$ cat config.mk
export PLATFORM = ihp-sg13g2
export DESIGN_NAME = mem_lsu
export DESIGN_NICKNAME = d
export VERILOG_FILES = /design/src/rtl/lsu_pkg.sv /design/src/rtl/lsu_lane_align.sv /design/src/rtl/mem_lsu.sv
export SDC_FILE = /design/constraint.sdc
export NUM_CORES = 1
export LEC_CHECK = 0
export ABC_AREA = 1
export BUFFER_PORTS_ARGS = -buffer_cell sg13g2_buf_1
export CAP_MARGIN = 30
export CORE_UTILIZATION = 45
export DETAILED_ROUTE_END_ITERATION = 6
export PLACE_DENSITY_LB_ADDON = 0.12
export SYNTH_ARGS = -nofsm -noshare
export SYNTH_HDL_FRONTEND = slang
export SYNTH_SLANG_ARGS = --single-unit
$ cat constraint.sdc
create_clock -name clk -period 2.2 [get_ports clk]
set_clock_uncertainty 0.15 [all_clocks]
set_input_delay 0.11 -clock clk [delete_from_list [all_inputs] [get_ports clk]]
set_output_delay 0.11 -clock clk [all_outputs]
set_load 0.005 [all_outputs]
$ cat src/rtl/lsu_pkg.sv
// lsu_pkg: shared types and helpers for the load/store unit.
//   lsu_op_t    - 4-bit memory operation encoding presented by EX/MEM
//   lsu_state_t - request FSM states
//   is_load / is_store / op_size - operation classification helpers
package lsu_pkg;

  typedef enum logic [3:0] {
    NOP = 4'd0,
    LB  = 4'd1,
    LBU = 4'd2,
    LH  = 4'd3,
    LHU = 4'd4,
    LW  = 4'd5,
    LWU = 4'd6,
    LD  = 4'd7,
    SB  = 4'd8,
    SH  = 4'd9,
    SW  = 4'd10,
    SD  = 4'd11
  } lsu_op_t;

  typedef enum logic {
    IDLE = 1'b0,
    BUSY = 1'b1
  } lsu_state_t;

  function automatic logic is_load(lsu_op_t op);
    return (op == LB) || (op == LBU) || (op == LH) || (op == LHU) ||
           (op == LW) || (op == LWU) || (op == LD);
  endfunction

  function automatic logic is_store(lsu_op_t op);
    return (op == SB) || (op == SH) || (op == SW) || (op == SD);
  endfunction

  // Access size in bytes; 0 for anything that does not touch memory.
  function automatic logic [3:0] op_size(lsu_op_t op);
    case (op)
      LB, LBU, SB: return 4'd1;
      LH, LHU, SH: return 4'd2;
      LW, LWU, SW: return 4'd4;
      LD, SD:      return 4'd8;
      default:     return 4'd0;
    endcase
  endfunction

endpackage

$ cat src/rtl/lsu_lane_align.sv
// lsu_lane_align: combinational byte-lane steering for the load/store unit.
//   op       - lsu_op_t encoding of the access
//   offset   - byte offset of the access within the data bus word
//   st_data  - store source register, replicated onto every lane group
//   rdata    - raw memory read data
//   be       - byte strobes, bit i covers data bits [8i +: 8]
//   wdata    - replicated store data
//   ld_data  - addressed bytes, sign- or zero-extended to DATA_W
module lsu_lane_align
  import lsu_pkg::*;
#(
  parameter int DATA_W     = 32,
  parameter bit BIG_ENDIAN = 1'b1,
  localparam int NB        = DATA_W / 8,
  localparam int OFF_W     = $clog2(NB)
) (
  input  logic [3:0]        op,
  input  logic [OFF_W-1:0]  offset,
  input  logic [DATA_W-1:0] st_data,
  input  logic [DATA_W-1:0] rdata,
  output logic [NB-1:0]     be,
  output logic [DATA_W-1:0] wdata,
  output logic [DATA_W-1:0] ld_data
);

  lsu_op_t           op_t;
  logic [3:0]        size;
  logic              signed_ld;
  int                sh_bytes;
  logic [DATA_W-1:0] shifted;
  logic [DATA_W-1:0] mask;
  logic [DATA_W-1:0] sign_mask;
  logic              sign_bit;

  assign op_t      = lsu_op_t'(op);
  assign size      = op_size(op_t);
  assign signed_ld = (op_t == LB) || (op_t == LH) || (op_t == LW) || (op_t == LD);

  // Physical byte gi holds lane gi (little endian) or lane NB-1-gi (big endian).
  genvar gi;
  generate
    for (gi = 0; gi < NB; gi++) begin : g_be
      localparam int LANE = BIG_ENDIAN ? (NB - 1 - gi) : gi;
      assign be[gi] = (LANE >= int'(offset)) && (LANE < int'(offset) + int'(size));
    end
  endgenerate

  // Plain replication lands the operand correctly in either endianness:
  // its most significant byte sits in the highest physical byte of each group.
  always_comb begin
    wdata = st_data;
    case (size)
      4'd1:    wdata = {NB{st_data[7:0]}};
      4'd2:    wdata = {(NB / 2){st_data[15:0]}};
      4'd4:    wdata = {(NB / 4){st_data[31:0]}};
      default: wdata = st_data;
    endcase
  end

  // Move the addressed bytes down to bit 0, then mask and extend.
  always_comb begin
    if (BIG_ENDIAN) sh_bytes = NB - int'(offset) - int'(size);
    else            sh_bytes = int'(offset);
    if (sh_bytes < 0) sh_bytes = 0;
    shifted   = rdata >> (8 * sh_bytes);
    mask      = ~({DATA_W{1'b1}} << (8 * size));
    sign_mask = mask & ~(mask >> 1);
    sign_bit  = signed_ld && (|(shifted & sign_mask));
    ld_data   = (shifted & mask) | ({DATA_W{sign_bit}} & ~mask);
  end

endmodule

$ cat src/rtl/mem_lsu.sv
// mem_lsu: MEM-stage load/store unit with a request/acknowledge memory port.
//   clk, rst              - clock, synchronous active-high reset
//   op_valid/op/addr      - instruction from EX/MEM
//   st_data, rd_i, wreg_i, alu_i - store data and writeback fields
//   flush                 - kill the current or in-flight writeback
//   mem_*                 - data memory port, held stable while mem_req=1
//   stallreq              - freeze upstream stages
//   wb_*                  - registered writeback to MEM/WB (single-cycle pulse)
//   exc_adel/exc_ades, badvaddr - address-error pulse and faulting address
module mem_lsu
  import lsu_pkg::*;
#(
  parameter int DATA_W     = 32,
  parameter int ADDR_W     = 32,
  parameter bit BIG_ENDIAN = 1'b1
) (
  input  logic                clk,
  input  logic                rst,
  input  logic                op_valid,
  input  logic [3:0]          op,
  input  logic [ADDR_W-1:0]   addr,
  input  logic [DATA_W-1:0]   st_data,
  input  logic [4:0]          rd_i,
  input  logic                wreg_i,
  input  logic [DATA_W-1:0]   alu_i,
  input  logic                flush,
  output logic                mem_req,
  output logic                mem_we,
  output logic [DATA_W/8-1:0] mem_be,
  output logic [ADDR_W-1:0]   mem_addr,
  output logic [DATA_W-1:0]   mem_wdata,
  input  logic                mem_ack,
  input  logic [DATA_W-1:0]   mem_rdata,
  output logic                stallreq,
  output logic                wb_valid,
  output logic [4:0]          wb_rd,
  output logic                wb_we,
  output logic [DATA_W-1:0]   wb_data,
  output logic                exc_adel,
  output logic                exc_ades,
  output logic [ADDR_W-1:0]   badvaddr
);

  localparam int NB    = DATA_W / 8;
  localparam int OFF_W = $clog2(NB);

  lsu_state_t        state_reg, state_next;
  logic              kill_reg;
  lsu_op_t           op_reg;
  logic [ADDR_W-1:0] addr_reg;
  logic [DATA_W-1:0] st_data_reg;
  logic [4:0]        rd_reg;

  logic              wb_valid_reg, wb_we_reg, exc_adel_reg, exc_ades_reg;
  logic [4:0]        wb_rd_reg;
  logic [DATA_W-1:0] wb_data_reg;
  logic [ADDR_W-1:0] badvaddr_reg;

  lsu_op_t           op_in;
  logic [3:0]        in_size;
  logic              in_load, in_store, in_mem, in_misaligned;
  logic              accept, start_mem, mem_done;

  logic [NB-1:0]     al_be;
  logic [DATA_W-1:0] al_wdata, al_ld_data;

  // 64-bit-only operations degrade to NOP on a 32-bit bus.
  always_comb begin
    op_in = lsu_op_t'(op);
    if (DATA_W != 64 && (op_in == LWU || op_in == LD || op_in == SD)) op_in = NOP;
  end

  assign in_size  = op_size(op_in);
  assign in_load  = is_load(op_in);
  assign in_store = is_store(op_in);
  assign in_mem   = in_load || in_store;
  // size-1 is the mask of address bits that must be zero (sizes are powers of two).
  assign in_misaligned = in_mem && (((in_size - 4'd1) & {1'b0, addr[2:0]}) != 4'd0);

  assign accept    = (state_reg == IDLE) && op_valid && !flush;
  assign start_mem = accept && in_mem && !in_misaligned;
  assign mem_done  = (state_reg == BUSY) && mem_ack;

  lsu_lane_align #(
    .DATA_W     (DATA_W),
    .BIG_ENDIAN (BIG_ENDIAN)
  ) u_align (
    .op      (op_reg),
    .offset  (addr_reg[OFF_W-1:0]),
    .st_data (st_data_reg),
    .rdata   (mem_rdata),
    .be      (al_be),
    .wdata   (al_wdata),
    .ld_data (al_ld_data)
  );

  // State register.
  always_ff @(posedge clk) begin
    if (rst) state_reg <= IDLE;
    else     state_reg <= state_next;
  end

  // Next-state logic.
  always_comb begin
    state_next = state_reg;
    case (state_reg)
      IDLE:    if (start_mem) state_next = BUSY;
      BUSY:    if (mem_ack) state_next = IDLE;
      default: state_next = IDLE;
    endcase
  end

  // Memory port and stall outputs; the port is quiet outside BUSY.
  always_comb begin
    mem_req   = 1'b0;
    mem_we    = 1'b0;
    mem_be    = '0;
    mem_addr  = '0;
    mem_wdata = '0;
    stallreq  = 1'b0;
    if (state_reg == BUSY) begin
      mem_req   = 1'b1;
      mem_we    = is_store(op_reg);
      mem_be    = al_be;
      mem_addr  = addr_reg & ~ADDR_W'(NB - 1);
      mem_wdata = al_wdata;
      stallreq  = !mem_ack;
    end else begin
      stallreq  = op_valid && !flush && in_mem && !in_misaligned;
    end
    if (rst) stallreq = 1'b0;
  end

  // Captured request, sticky kill and the writeback/exception pulses.
  always_ff @(posedge clk) begin
    if (rst) begin
      kill_reg     <= 1'b0;
      op_reg       <= NOP;
      addr_reg     <= '0;
      st_data_reg  <= '0;
      rd_reg       <= '0;
      wb_valid_reg <= 1'b0;
      wb_we_reg    <= 1'b0;
      wb_rd_reg    <= '0;
      wb_data_reg  <= '0;
      exc_adel_reg <= 1'b0;
      exc_ades_reg <= 1'b0;
      badvaddr_reg <= '0;
    end else begin
      wb_valid_reg <= 1'b0;
      wb_we_reg    <= 1'b0;
      wb_rd_reg    <= '0;
      wb_data_reg  <= '0;
      exc_adel_reg <= 1'b0;
      exc_ades_reg <= 1'b0;
      badvaddr_reg <= '0;

      if (start_mem) begin
        op_reg      <= op_in;
        addr_reg    <= addr;
        st_data_reg <= st_data;
        rd_reg      <= rd_i;
        kill_reg    <= 1'b0;
      end

      // The memory access is never abandoned; only its writeback is dropped.
      if (state_reg == BUSY && flush) kill_reg <= 1'b1;

      if (accept && !in_mem) begin
        wb_valid_reg <= 1'b1;
        wb_we_reg    <= wreg_i;
        wb_rd_reg    <= rd_i;
        wb_data_reg  <= alu_i;
      end

      if (accept && in_misaligned) begin
        wb_valid_reg <= 1'b1;
        wb_rd_reg    <= rd_i;
        exc_adel_reg <= in_load;
        exc_ades_reg <= in_store;
        badvaddr_reg <= addr;
      end

      if (mem_done && !(kill_reg || flush)) begin
        wb_valid_reg <= 1'b1;
        wb_rd_reg    <= rd_reg;
        if (is_load(op_reg)) begin
          wb_we_reg   <= 1'b1;
          wb_data_reg <= al_ld_data;
        end
      end
    end
  end

  assign wb_valid = wb_valid_reg;
  assign wb_we    = wb_we_reg;
  assign wb_rd    = wb_rd_reg;
  assign wb_data  = wb_data_reg;
  assign exc_adel = exc_adel_reg;
  assign exc_ades = exc_ades_reg;
  assign badvaddr = badvaddr_reg;

endmodule
Word level (Yosys, flattened, before mapping)
Memory sizes are Yosys's and may differ from the RTL's. A register that Yosys moved wholly into a read port is not among the register bits.
Cells that the tools add are included.
- bits in registers: 148
- bits in latches: 0
- RAM bits: 0
- memory bits (read-only): 128
- input bits: 143
- output and inout port bits: 144
- logic and storage cells: 147
- memories kept: 2
- $add $sub $neg: 4
- $mul: 0
- divide/modulo/power cells: 0
- magnitude comparators: 8
- equal/unequal tests: 27
- shift-type cells: 2
- mux-type cells: 29
- bitwise operators: 11
- reductions and logical operators: 51
- memories (name ; words ; width ; read ports ; clocked after memory_dff ; write ports ; line ; text):
    (name not given) ; 16 ; 4 ; 1 ; 0 ; 0 ; lsu_pkg.sv:38 ; case (op)
    (name not given) ; 16 ; 4 ; 1 ; 1 ; 0 ; lsu_pkg.sv:38 ;
- operators by type and width (cell ; count):
    $mux W32 ; 5
    $and A32 B32 Y32 ; 4
    $lt A3 B32 Y1 const A ; 2
    $not A32 Y32 ; 2
    $pmux W32 S2 ; 1
    $eq A4 B3 Y1 const B ; 10
    $eq A4 B4 Y1 const B ; 9
    $lt A1 B32 Y1 const A ; 1
    $lt A2 B32 Y1 const A ; 1
    $lt A32 B1 Y1 const B ; 1
    $not A31 Y32 ; 1
    $or A32 B32 Y32 ; 1
    $reduce_or A32 Y1 ; 1
    $shl A32 B7 Y32 const A ; 1
    $shr A32 B32 Y32 ; 1
    $mux W29 ; 1
    $logic_or A1 B1 Y1 ; 25
    $eq A4 B2 Y1 const B ; 5
    $logic_and A1 B1 Y1 ; 17
    $mux W4 ; 4
    $mux W5 ; 3
    $mux W1 ; 14
    $eq A4 B1 Y1 const B ; 3
    $sub A4 B5 Y6 ; 1
    12 further kinds ; 18

Logic depth before layout (Yosys ltp)
Gate-level depths: netlist (run 1).
- word-level depth: 17
- gate-level depth with buffers: 20
- gate-level depth less buffers: 18

Hierarchy
Synthesis (run 1) repeated with hierarchy kept, for this count alone.
- cell total of the unflattened synthesis: 999
- area total of the unflattened synthesis: 15694.8 µm²
- by module, submodules not included (module ; times used ; cells each ; area an instance (µm²) ; sequential area each (µm²)):
    mem_lsu ; 1 ; 728 ; 13245.7 ; 7250.3
    lsu_lane_align ; 1 ; 271 ; 2449.1 ; 0.0

Worst setup path before layout (run 1)
OpenSTA, ideal clock, no wires.
- kind: register -> register
- start: reg addr_reg[0]
- end: reg wb_data_reg[27], in the netlist wb_data[27]
- setup time: 126 ps
- data arrival time: 1404 ps
- setup slack: 519 ps
- stages on the path, launching flop included: 18
- path buffers: 3
- period minus slack after synthesis: 1681 ps
- cell sequence: dfrbpq_1 -> buf_8 -> xnor2_1 -> xnor2_1 -> xnor2_1 -> nor2b_2 -> buf_8 -> nor2b_1 -> nor2b_2 -> nand2_2 -> nor2b_1 -> nor2_2 -> nand2_2 -> nand3_1 -> buf_4 -> nand2_1 -> nand2_1 -> a21oi_1
- cells in the longest elaborated chain, start to end: 12
- elaborated cells on any way between the ends: 13
- those cells by class: 2 x add/sub; 1 x order compare; 1 x shift; 3 x mux; 4 x bitwise; 2 x reduce/logical
- ends and longest elaborated chain (item ; line ; text):
    from (decl) ; mem_lsu.sv:50 ; logic [ADDR_W-1:0] addr_reg;
    from (signal assigned) ; mem_lsu.sv:160 ; addr_reg <= addr;
    $sub A3 B2 Y4 (*) ; lsu_lane_align.sv:62 ; if (BIG_ENDIAN) sh_bytes = NB - int'(offset) - int'(size);
    $sub A4 B5 Y6 (*) ; lsu_lane_align.sv:62 ;
    $lt A32 B1 Y1 ; lsu_lane_align.sv:64 ; if (sh_bytes < 0) sh_bytes = 0;
    $mux W29 (*) ; lsu_lane_align.sv:64 ;
    $shr A32 B32 Y32 (*) ; lsu_lane_align.sv:65 ; shifted = rdata >> (8 * sh_bytes);
    $and A32 B32 Y32 ; lsu_lane_align.sv:68 ; sign_bit = signed_ld && (|(shifted & sign_mask));
    $reduce_or A32 Y1 ; lsu_lane_align.sv:68 ;
    $logic_and A1 B1 Y1 ; lsu_lane_align.sv:68 ;
    $and A32 B32 Y32 ; lsu_lane_align.sv:69 ; ld_data = (shifted & mask) | ({DATA_W{sign_bit}} & ~mask);
    $or A32 B32 Y32 (*) ; lsu_lane_align.sv:69 ;
    $mux W32 (*) ; mem_lsu.sv:187 ; if (is_load(op_reg)) begin
    $mux W32 (*) ; mem_lsu.sv:184 ; if (mem_done && !(kill_reg || flush)) begin
    to (signal assigned) ; mem_lsu.sv:173 ; wb_data_reg <= alu_i;
    to (signal assigned) ; mem_lsu.sv:189 ; wb_data_reg <= al_ld_data;
    to (decl) ; mem_lsu.sv:56 ; logic [DATA_W-1:0] wb_data_reg;
Mark *: on every way between the ends. The rest lies on a longest branch, timed or not.
A chain may end at the register's enable or synchronous reset.

Worst setup path after layout (run 1)
- start: in op[2]
- end: reg wb_rd_reg[1], in the netlist wb_rd[1]
- cells in the longest elaborated chain, start to end: 17
- elaborated cells on any way between the ends: 38
- those cells by class: 1 x add/sub; 14 x eq/ne; 4 x mux; 1 x bitwise; 17 x reduce/logical; 1 x memory
- ends and longest elaborated chain (item ; line ; text):
    from (decl) ; mem_lsu.sv:20 ; input logic [3:0] op,
    $eq A4 B3 Y1 ; mem_lsu.sv:70 ; if (DATA_W != 64 && (op_in == LWU || op_in == LD || op_in == SD)) op_in = NOP;
    $logic_or A1 B1 Y1 (2 in a row) ; mem_lsu.sv:70 ;
    $mux W4 (*) ; mem_lsu.sv:70 ;
    parallel branches: the longest is 11 deep, another holds $mem_v2 Z16 W4 ; n/a ;
    $mux W5 (*) ; mem_lsu.sv:176 ; if (accept && in_misaligned) begin
    $mux W5 (*) ; mem_lsu.sv:184 ;
    to (signal assigned) ; mem_lsu.sv:172 ; wb_rd_reg <= rd_i;
    to (signal assigned) ; mem_lsu.sv:178 ; wb_rd_reg <= rd_i;
    to (signal assigned) ; mem_lsu.sv:186 ; wb_rd_reg <= rd_reg;
    to (decl) ; mem_lsu.sv:55 ; logic [4:0] wb_rd_reg;
Mark *: on every way between the ends.

==> metrics.txt, run 1 <==
CTS tree built; power density over cell area ~370 nW/um^2; total gr overflow 0; worst setup path start op[2]; register bit count reported by yosys about 150; die area about 45000 sq um; GR Util All Layers ~11%; Primary FF master, synth dfrbpq_1; # diodes 0; area grow syn2layout 50.7%; DRC 0; Post-Syn Area around 14000 sq um; number of I/O port buffers 284; Clock Tree Buf Depth 3; Avg Cell Area, Syn about 14 sq um; Cell Rows 46; crit path DAT roughly 2.2 ns; clock latency on the worst-skew pair about 0.37 ns; Worst slew margin between 80% and 90%; Ports around 290; worst r2r src addr_reg[1]; sequential-to-total area share from yosys stat 52.5%; max-fanout violation count 1; pin count of the biggest net entering global routing 17; Synth area leader dfrbpq_1; Post-Place Setup Slack between 0.1 and 0.15 ns; Final Cycle Share between 90 and 100%; crit path time final between 2 and 2.5 ns; clock root buffer buf_8; worst reg2reg path depth 12; first-pass GRT wire length approximately 59 mm; Synth cell types 30; Hold Vio Cnt, Final 0; Max Freq between 0.4 and 0.5 GHz; crit-path max FO 5; worst hold path type in2reg; Worst VDD drop about 15000 uV; Pins Over Slew Limit 0; Final setup viols 0; via-per-instance ratio between 5 and 6; Crit Path Class in2reg; failing checks max-fanout violations; Critical Path RT 2.29 ns; Die W 213 um; number of antenna violations at the first check in global routing 0; DR WL/cell roughly 23 um; synth warn 1; # Taps 0; RePlAce Congestion approximately 0.57; Cells after Synth 980; Post-synth top cells nand2_1 (190), dfrbpq_1 (152), a21oi_1 (142); hold depth 7; Detail Route Antenna Nets 0; vias in the first global route approximately 8500; final WL approximately 39 mm; Initial Util between 40% and 50%; Slew @ Worst Pin roughly 0.31 ns; Synth top area share a little over half; clock sink count approximately 150; clock slew seen by the registers of the worst setup and hold paths 0.03 ns; min-delay src op_valid; leakage power between 0.7 and 0.8 uW; status complete, but fails checks; Num CTS Buffers 49; share of post-route cells with drive strength above 1 a little over 6%; Nets ~1800; drt first pass iters 5; vias post-DR around 8400; most frequent cell after synthesis nand2_1; initial DRC count 560; die height ~210 um; max_cap viols 0; H-tree levels 5; synth top area cells dfrbpq_1 (52%), nand2_1 (9.7%), a21oi_1 (9.1%); detailed placement HPWL 28.9 mm; total power 7850 uW; PnR worst setup slack 0.108 ns; CP Launch Type input port; Final Util a little over two thirds; core area around 30000 sq um; critical path capture point type register
final cells by class:
| cell class | instances | area [sq um] |
|---|---|---|
| Tie cell | 154 | 1120 |
| Inverter | 147 | 824 |
| Sequential cell | 152 | 7450 |
| Fill cell | 1529 | 9410 |
| Clock inverter | 8 | 43.5 |
| Clock buffer | 49 | 1500 |
| Multi-Input combinational cell | 614 | 5360 |
| Timing Repair Buffer | 520 | 5100 |
path summary, 6_finish.rpt:
check                      end  slack [ns]
setup / recovery      wb_rd[1]        0.11
hold / removal           wb_we        0.01
setup reg to reg    wb_data[0]        0.15
hold reg to reg   addr_reg[23]        0.13
routing by layer:
metal | vias up | wire (um) | GRT usage, %
Metal5 | - | 0 | 0
Metal2 | 3786 | 20600 | 29.1
Metal4 | 2 | 1260 | 0.0587
Metal1 | 4407 | - | -
Metal3 | 212 | 16700 | 17.5
metrics by stage:
| step | area (sq um) | std cells | hold slack [ns] | TNS, ns |
|---|---|---|---|---|
| finish | 21400 | 1644 | 0.00958 | 0 |
| global route | 21400 | 1644 | 0.0416 | -0.0229 |
| CTS | 21300 | 1638 | 0.0103 | 0 |
| detailed placement | 17400 | 1438 | 0.123 | 0 |
| global placement | 17400 | 1438 | 0.121 | 0 |
| floorplan | 15300 | 1132 | 0.0501 | 0 |
worst max-delay path, stage by stage:
cell,delay (ns)
dlygate4sd3_1,0.37
buf_1,0.12
a21o_1,0.13
nand2_2,0.05
nand2_1,0.08
nand2_2,0.06
inv_1,0.05
nand2_1,0.04
nand3_1,0.07
a22oi_1,0.18
buf_1,0.12
nor2b_1,0.05
nor2_1,0.10
inv_1,0.14
a22oi_1,0.09
dlygate4sd3_1,0.39
nor2_1,0.04
where the power goes:
group | switching, uW | total [uW] | internal [uW]
sequential | 35.6 | 3900 | 3870
clock | 969 | 3130 | 2160
combinational | 423 | 816 | 393
kinds of logic after synthesis:
group                  count (synthesis)  synth area share (%)
AO/OA/AOI/OAI                        266                  17.6
XOR/XNOR                               4                 0.409
buffers and inverters                212                  9.78
flip-flops                           152                  52.5
other                                  2                 0.102
AND/OR/NAND/NOR                      344                  19.7
cells in the final DEF (no fill, tap or decap), types with 3 or more instances in the layout:
| cell type | n |
|---|---|
| buf_1 | 369 |
| nand2_1 | 190 |
| tiehi | 152 |
| dfrbpq_1 | 151 |
| inv_1 | 146 |
| dlygate4sd3_1 | 143 |
| a21oi_1 | 142 |
| o21ai_1 | 96 |
| nand3_1 | 43 |
| nor2_1 | 38 |
| buf_8 | 33 |
| nor2b_1 | 22 |
| nand2b_1 | 16 |
| buf_16 | 16 |
| a22oi_1 | 14 |
| nor2_2 | 11 |
| a21o_1 | 10 |
| nand2_2 | 10 |
| inv_2 | 7 |
| nor2b_2 | 7 |
| buf_2 | 6 |
| a21oi_2 | 3 |
| nor3_1 | 3 |
| xnor2_1 | 3 |
repair_timing:
action                                  CTS  global route
endpoints found under the setup margin    0            34
hold endpoints to repair                149             0
setup buffers                             0             7
gates resized for setup                   0             9
hold buffers                            143             0
Note: power is estimated with default switching activity, not from simulation.
==> inputs of run 2 (changes only) <==
- CORE_MARGIN: default -> 20
==> run 2 against run 1 <==
The flow still finishes with violations (max-fanout violations). Global-route usage decreased by 0.39 points. Via count increased by 0.26%. Non-clock buffer count increased by 11. Core utilization increased by 0.24 points. Sequential share of layout area decreased by 0.11 points. Count of clock-buffer cells in the layout unchanged. Die area increased by 4.8%. Hold slack improved by 0.012 ns. Fmax increased by 1.7%.
==> metrics.txt, run 2 (synthesis results as in run 1) <==
status complete, but fails checks; failing checks max-fanout violations; crit path time final 2.06 ns (-0.0354 ns); number of antenna violations at the first check in global routing 0 (unchanged); max-fanout violation count 1 (unchanged); pin count of the biggest net entering global routing 17 (unchanged); Metal2 wire length 21.0 mm (+2.0%); Pins Over Slew Limit 0 (unchanged); clock latency on the worst-skew pair 0.37 ns (about the same); worst r2r src addr_reg[0]; # Taps 0 (unchanged); leakage power 0.738 uW (+1.4%); Cell Rows 46 (unchanged); Hold Path Sink op_reg[0]; drt first pass iters 4 (-1); Ports 287 (unchanged); Final Util 69.7% (+0.24 points); max incr delay on CP 0.40 ns (about the same); Metal3 wire len 17.2 mm (+2.8%); first-pass GRT wire length 59.6 mm (+0.73%); commonest non-fill, non-tap cell in the layout buf_1; reg2reg end wb_data[2]; number of I/O port buffers 284 (unchanged); worst hold path type in2reg; Top Family by Delay on Critical Path buffers and inverters; detailed placement HPWL 29.5 mm (+2.0%); Final Cycle Share 93.5% (-1.6 points); core area 30800 sq um (unchanged); CP Launch Type register; max_cap viols 0 (unchanged); Crit Path Class reg2reg; power density over cell area 365 nW/um^2 (-0.53%); Buf+Inv Stages, Crit Path 4 (-2); Slew @ Worst Pin 0.293 ns (-0.0184 ns); Detail Route Antenna Nets 0 (unchanged); RePlAce Congestion 0.595 (+3.6%); Initial Util 46.1% (unchanged); Clock Tree Buf Depth 3 (unchanged); CTS tree built; min-delay src op[0]; vias post-DR 8429 (+0.26%); clock sink count 152 (unchanged); area grow syn2layout 51.2%; Worst VDD drop 8570 uV (-42%); Max Freq 0.486 GHz (+1.7%); DR WL/cell 23.9 um (+1.8%); via-per-instance ratio 5.09 (-0.40%); Worst slew margin 88.3% (+0.73 points); DRC 0 (unchanged); critical path's slowest cell dlygate4sd3_1; clock root buffer buf_8; vias in the first global route 8632 (+1.7%); clock slew seen by the registers of the worst setup and hold paths 0.03 ns (about the same); Post-Place Setup Slack 0.182 ns (+0.0360 ns); crit path DAT 2.15 ns (-0.04 ns); die height 218 um (+2.4%); cell count along the critical path 12 (-5); highest routed metal layer Metal4; GR Util All Layers 11.0% (-0.39 points); hold depth 5 (-2); initial DRC count 411 (-27%); H-tree levels 5 (unchanged); crit-path max FO 8 (+3); Critical Path RT 2.29 ns (about the same); final WL 39.5 mm (+2.5%); die area 47300 sq um (+4.8%); Hold Vio Cnt, Final 0 (unchanged); Num CTS Buffers 49 (unchanged); reg-to-reg slack, setup 0.14 ns (about the same); worst reg2reg path depth 12 (unchanged); most frequent cells in the layout buf_1 (378), nand2_1 (190), tiehi (152); Nets 1792 (+0.62%); Metal4 WL 1.33 mm (+5.6%); critical path capture point type register; share of post-route cells with drive strength above 1 6.22% (+0.019 points); PnR worst setup slack 0.143 ns (+0.0354 ns); Die W 218 um (+2.4%); Final setup viols 0 (unchanged); total gr overflow 0 (unchanged); # diodes 0 (unchanged); crit-path cells xnor2_1, buf_1, nor2_1, a21oi_2, o21ai_1, nand2_2, buf_2, buf_2, o21ai_1, dlygate4sd3_1, nand3_1, a21oi_1
-- run 2: changes by cell type in the layout (fill, tap and decap cells not counted) --
cell and change:
nor2_2 -1, buf_4 -1, buf_1 +9, nor2_1 +1, dfrbpq_1 -1, inv_1 +1
dfrbpq_2 +1, inv_2 -1, buf_2 +3
-- run 2: metrics by stage --
stage	TNS, ns	std cells	power (uW)	area [sq um]	hold slack (ns)
after floorplan	0	1132	4330	15300	0.0501
after global placement	0	1448	4520	17500	0.126
after detailed placement	0	1448	4530	17500	0.129
after CTS	0	1648	7840	21400	0.00348
after global routing	-0.00206	1655	8090	21500	0.0601
final	0	1655	7840	21500	0.0218
-- run 2: layout make-up --
type / count / area, sq um
clock buffer: 49 / 1500
clock inverter: 8 / 43.5
fill: 1449 / 9330
inverter: 147 / 822
multi-input combinational: 614 / 5350
sequential: 152 / 7450
tie: 154 / 1120
timing repair buffer: 531 / 5170
-- run 2: report_power, final --
part           total (uW)  internal [uW]  switching, uW
Sequential           3900           3870           34.6
Combinational         820            387            433
Clock                3120           2160            951
-- run 2: how the worst max path moves through the flow --
stage / from / to / slack (ns)
after global placement: op[3] / st_data_reg[18] / 0.24
after detailed placement: addr_reg[0] / wb_data[15] / 0.18
after floorplan: addr_reg[0] / wb_data[27] / 0.52
after CTS: u_align.size[2] / mem_wdata[19] / 0.01
after global routing: addr_reg[0] / wb_data[2] / -0.002
final: addr_reg[0] / wb_data[2] / 0.14
-- run 2: tightest hold or removal path: cells and delay by family --
| kind | cells | cell delay (ns) |
|---|---|---|
| and+or+nand+nor | 3 | 0.27 |
| buffers and inverters | 2 | 0.12 |
-- run 2: timing repair --
action | CTS | global route
hold buffers | 143 | 0
resized for setup | 0 | 8
endpoints found under the hold margin | 147 | 0
setup buffers | 0 | 7
endpoints found under the setup margin | 0 | 25
-- run 2: layer usage --
layer | up-vias | GRT usage, %
Metal4 | 0 | 0.204
Metal1 | 4427 | -
Metal3 | 184 | 17.0
Metal5 | - | 0
Metal2 | 3818 | 27.9
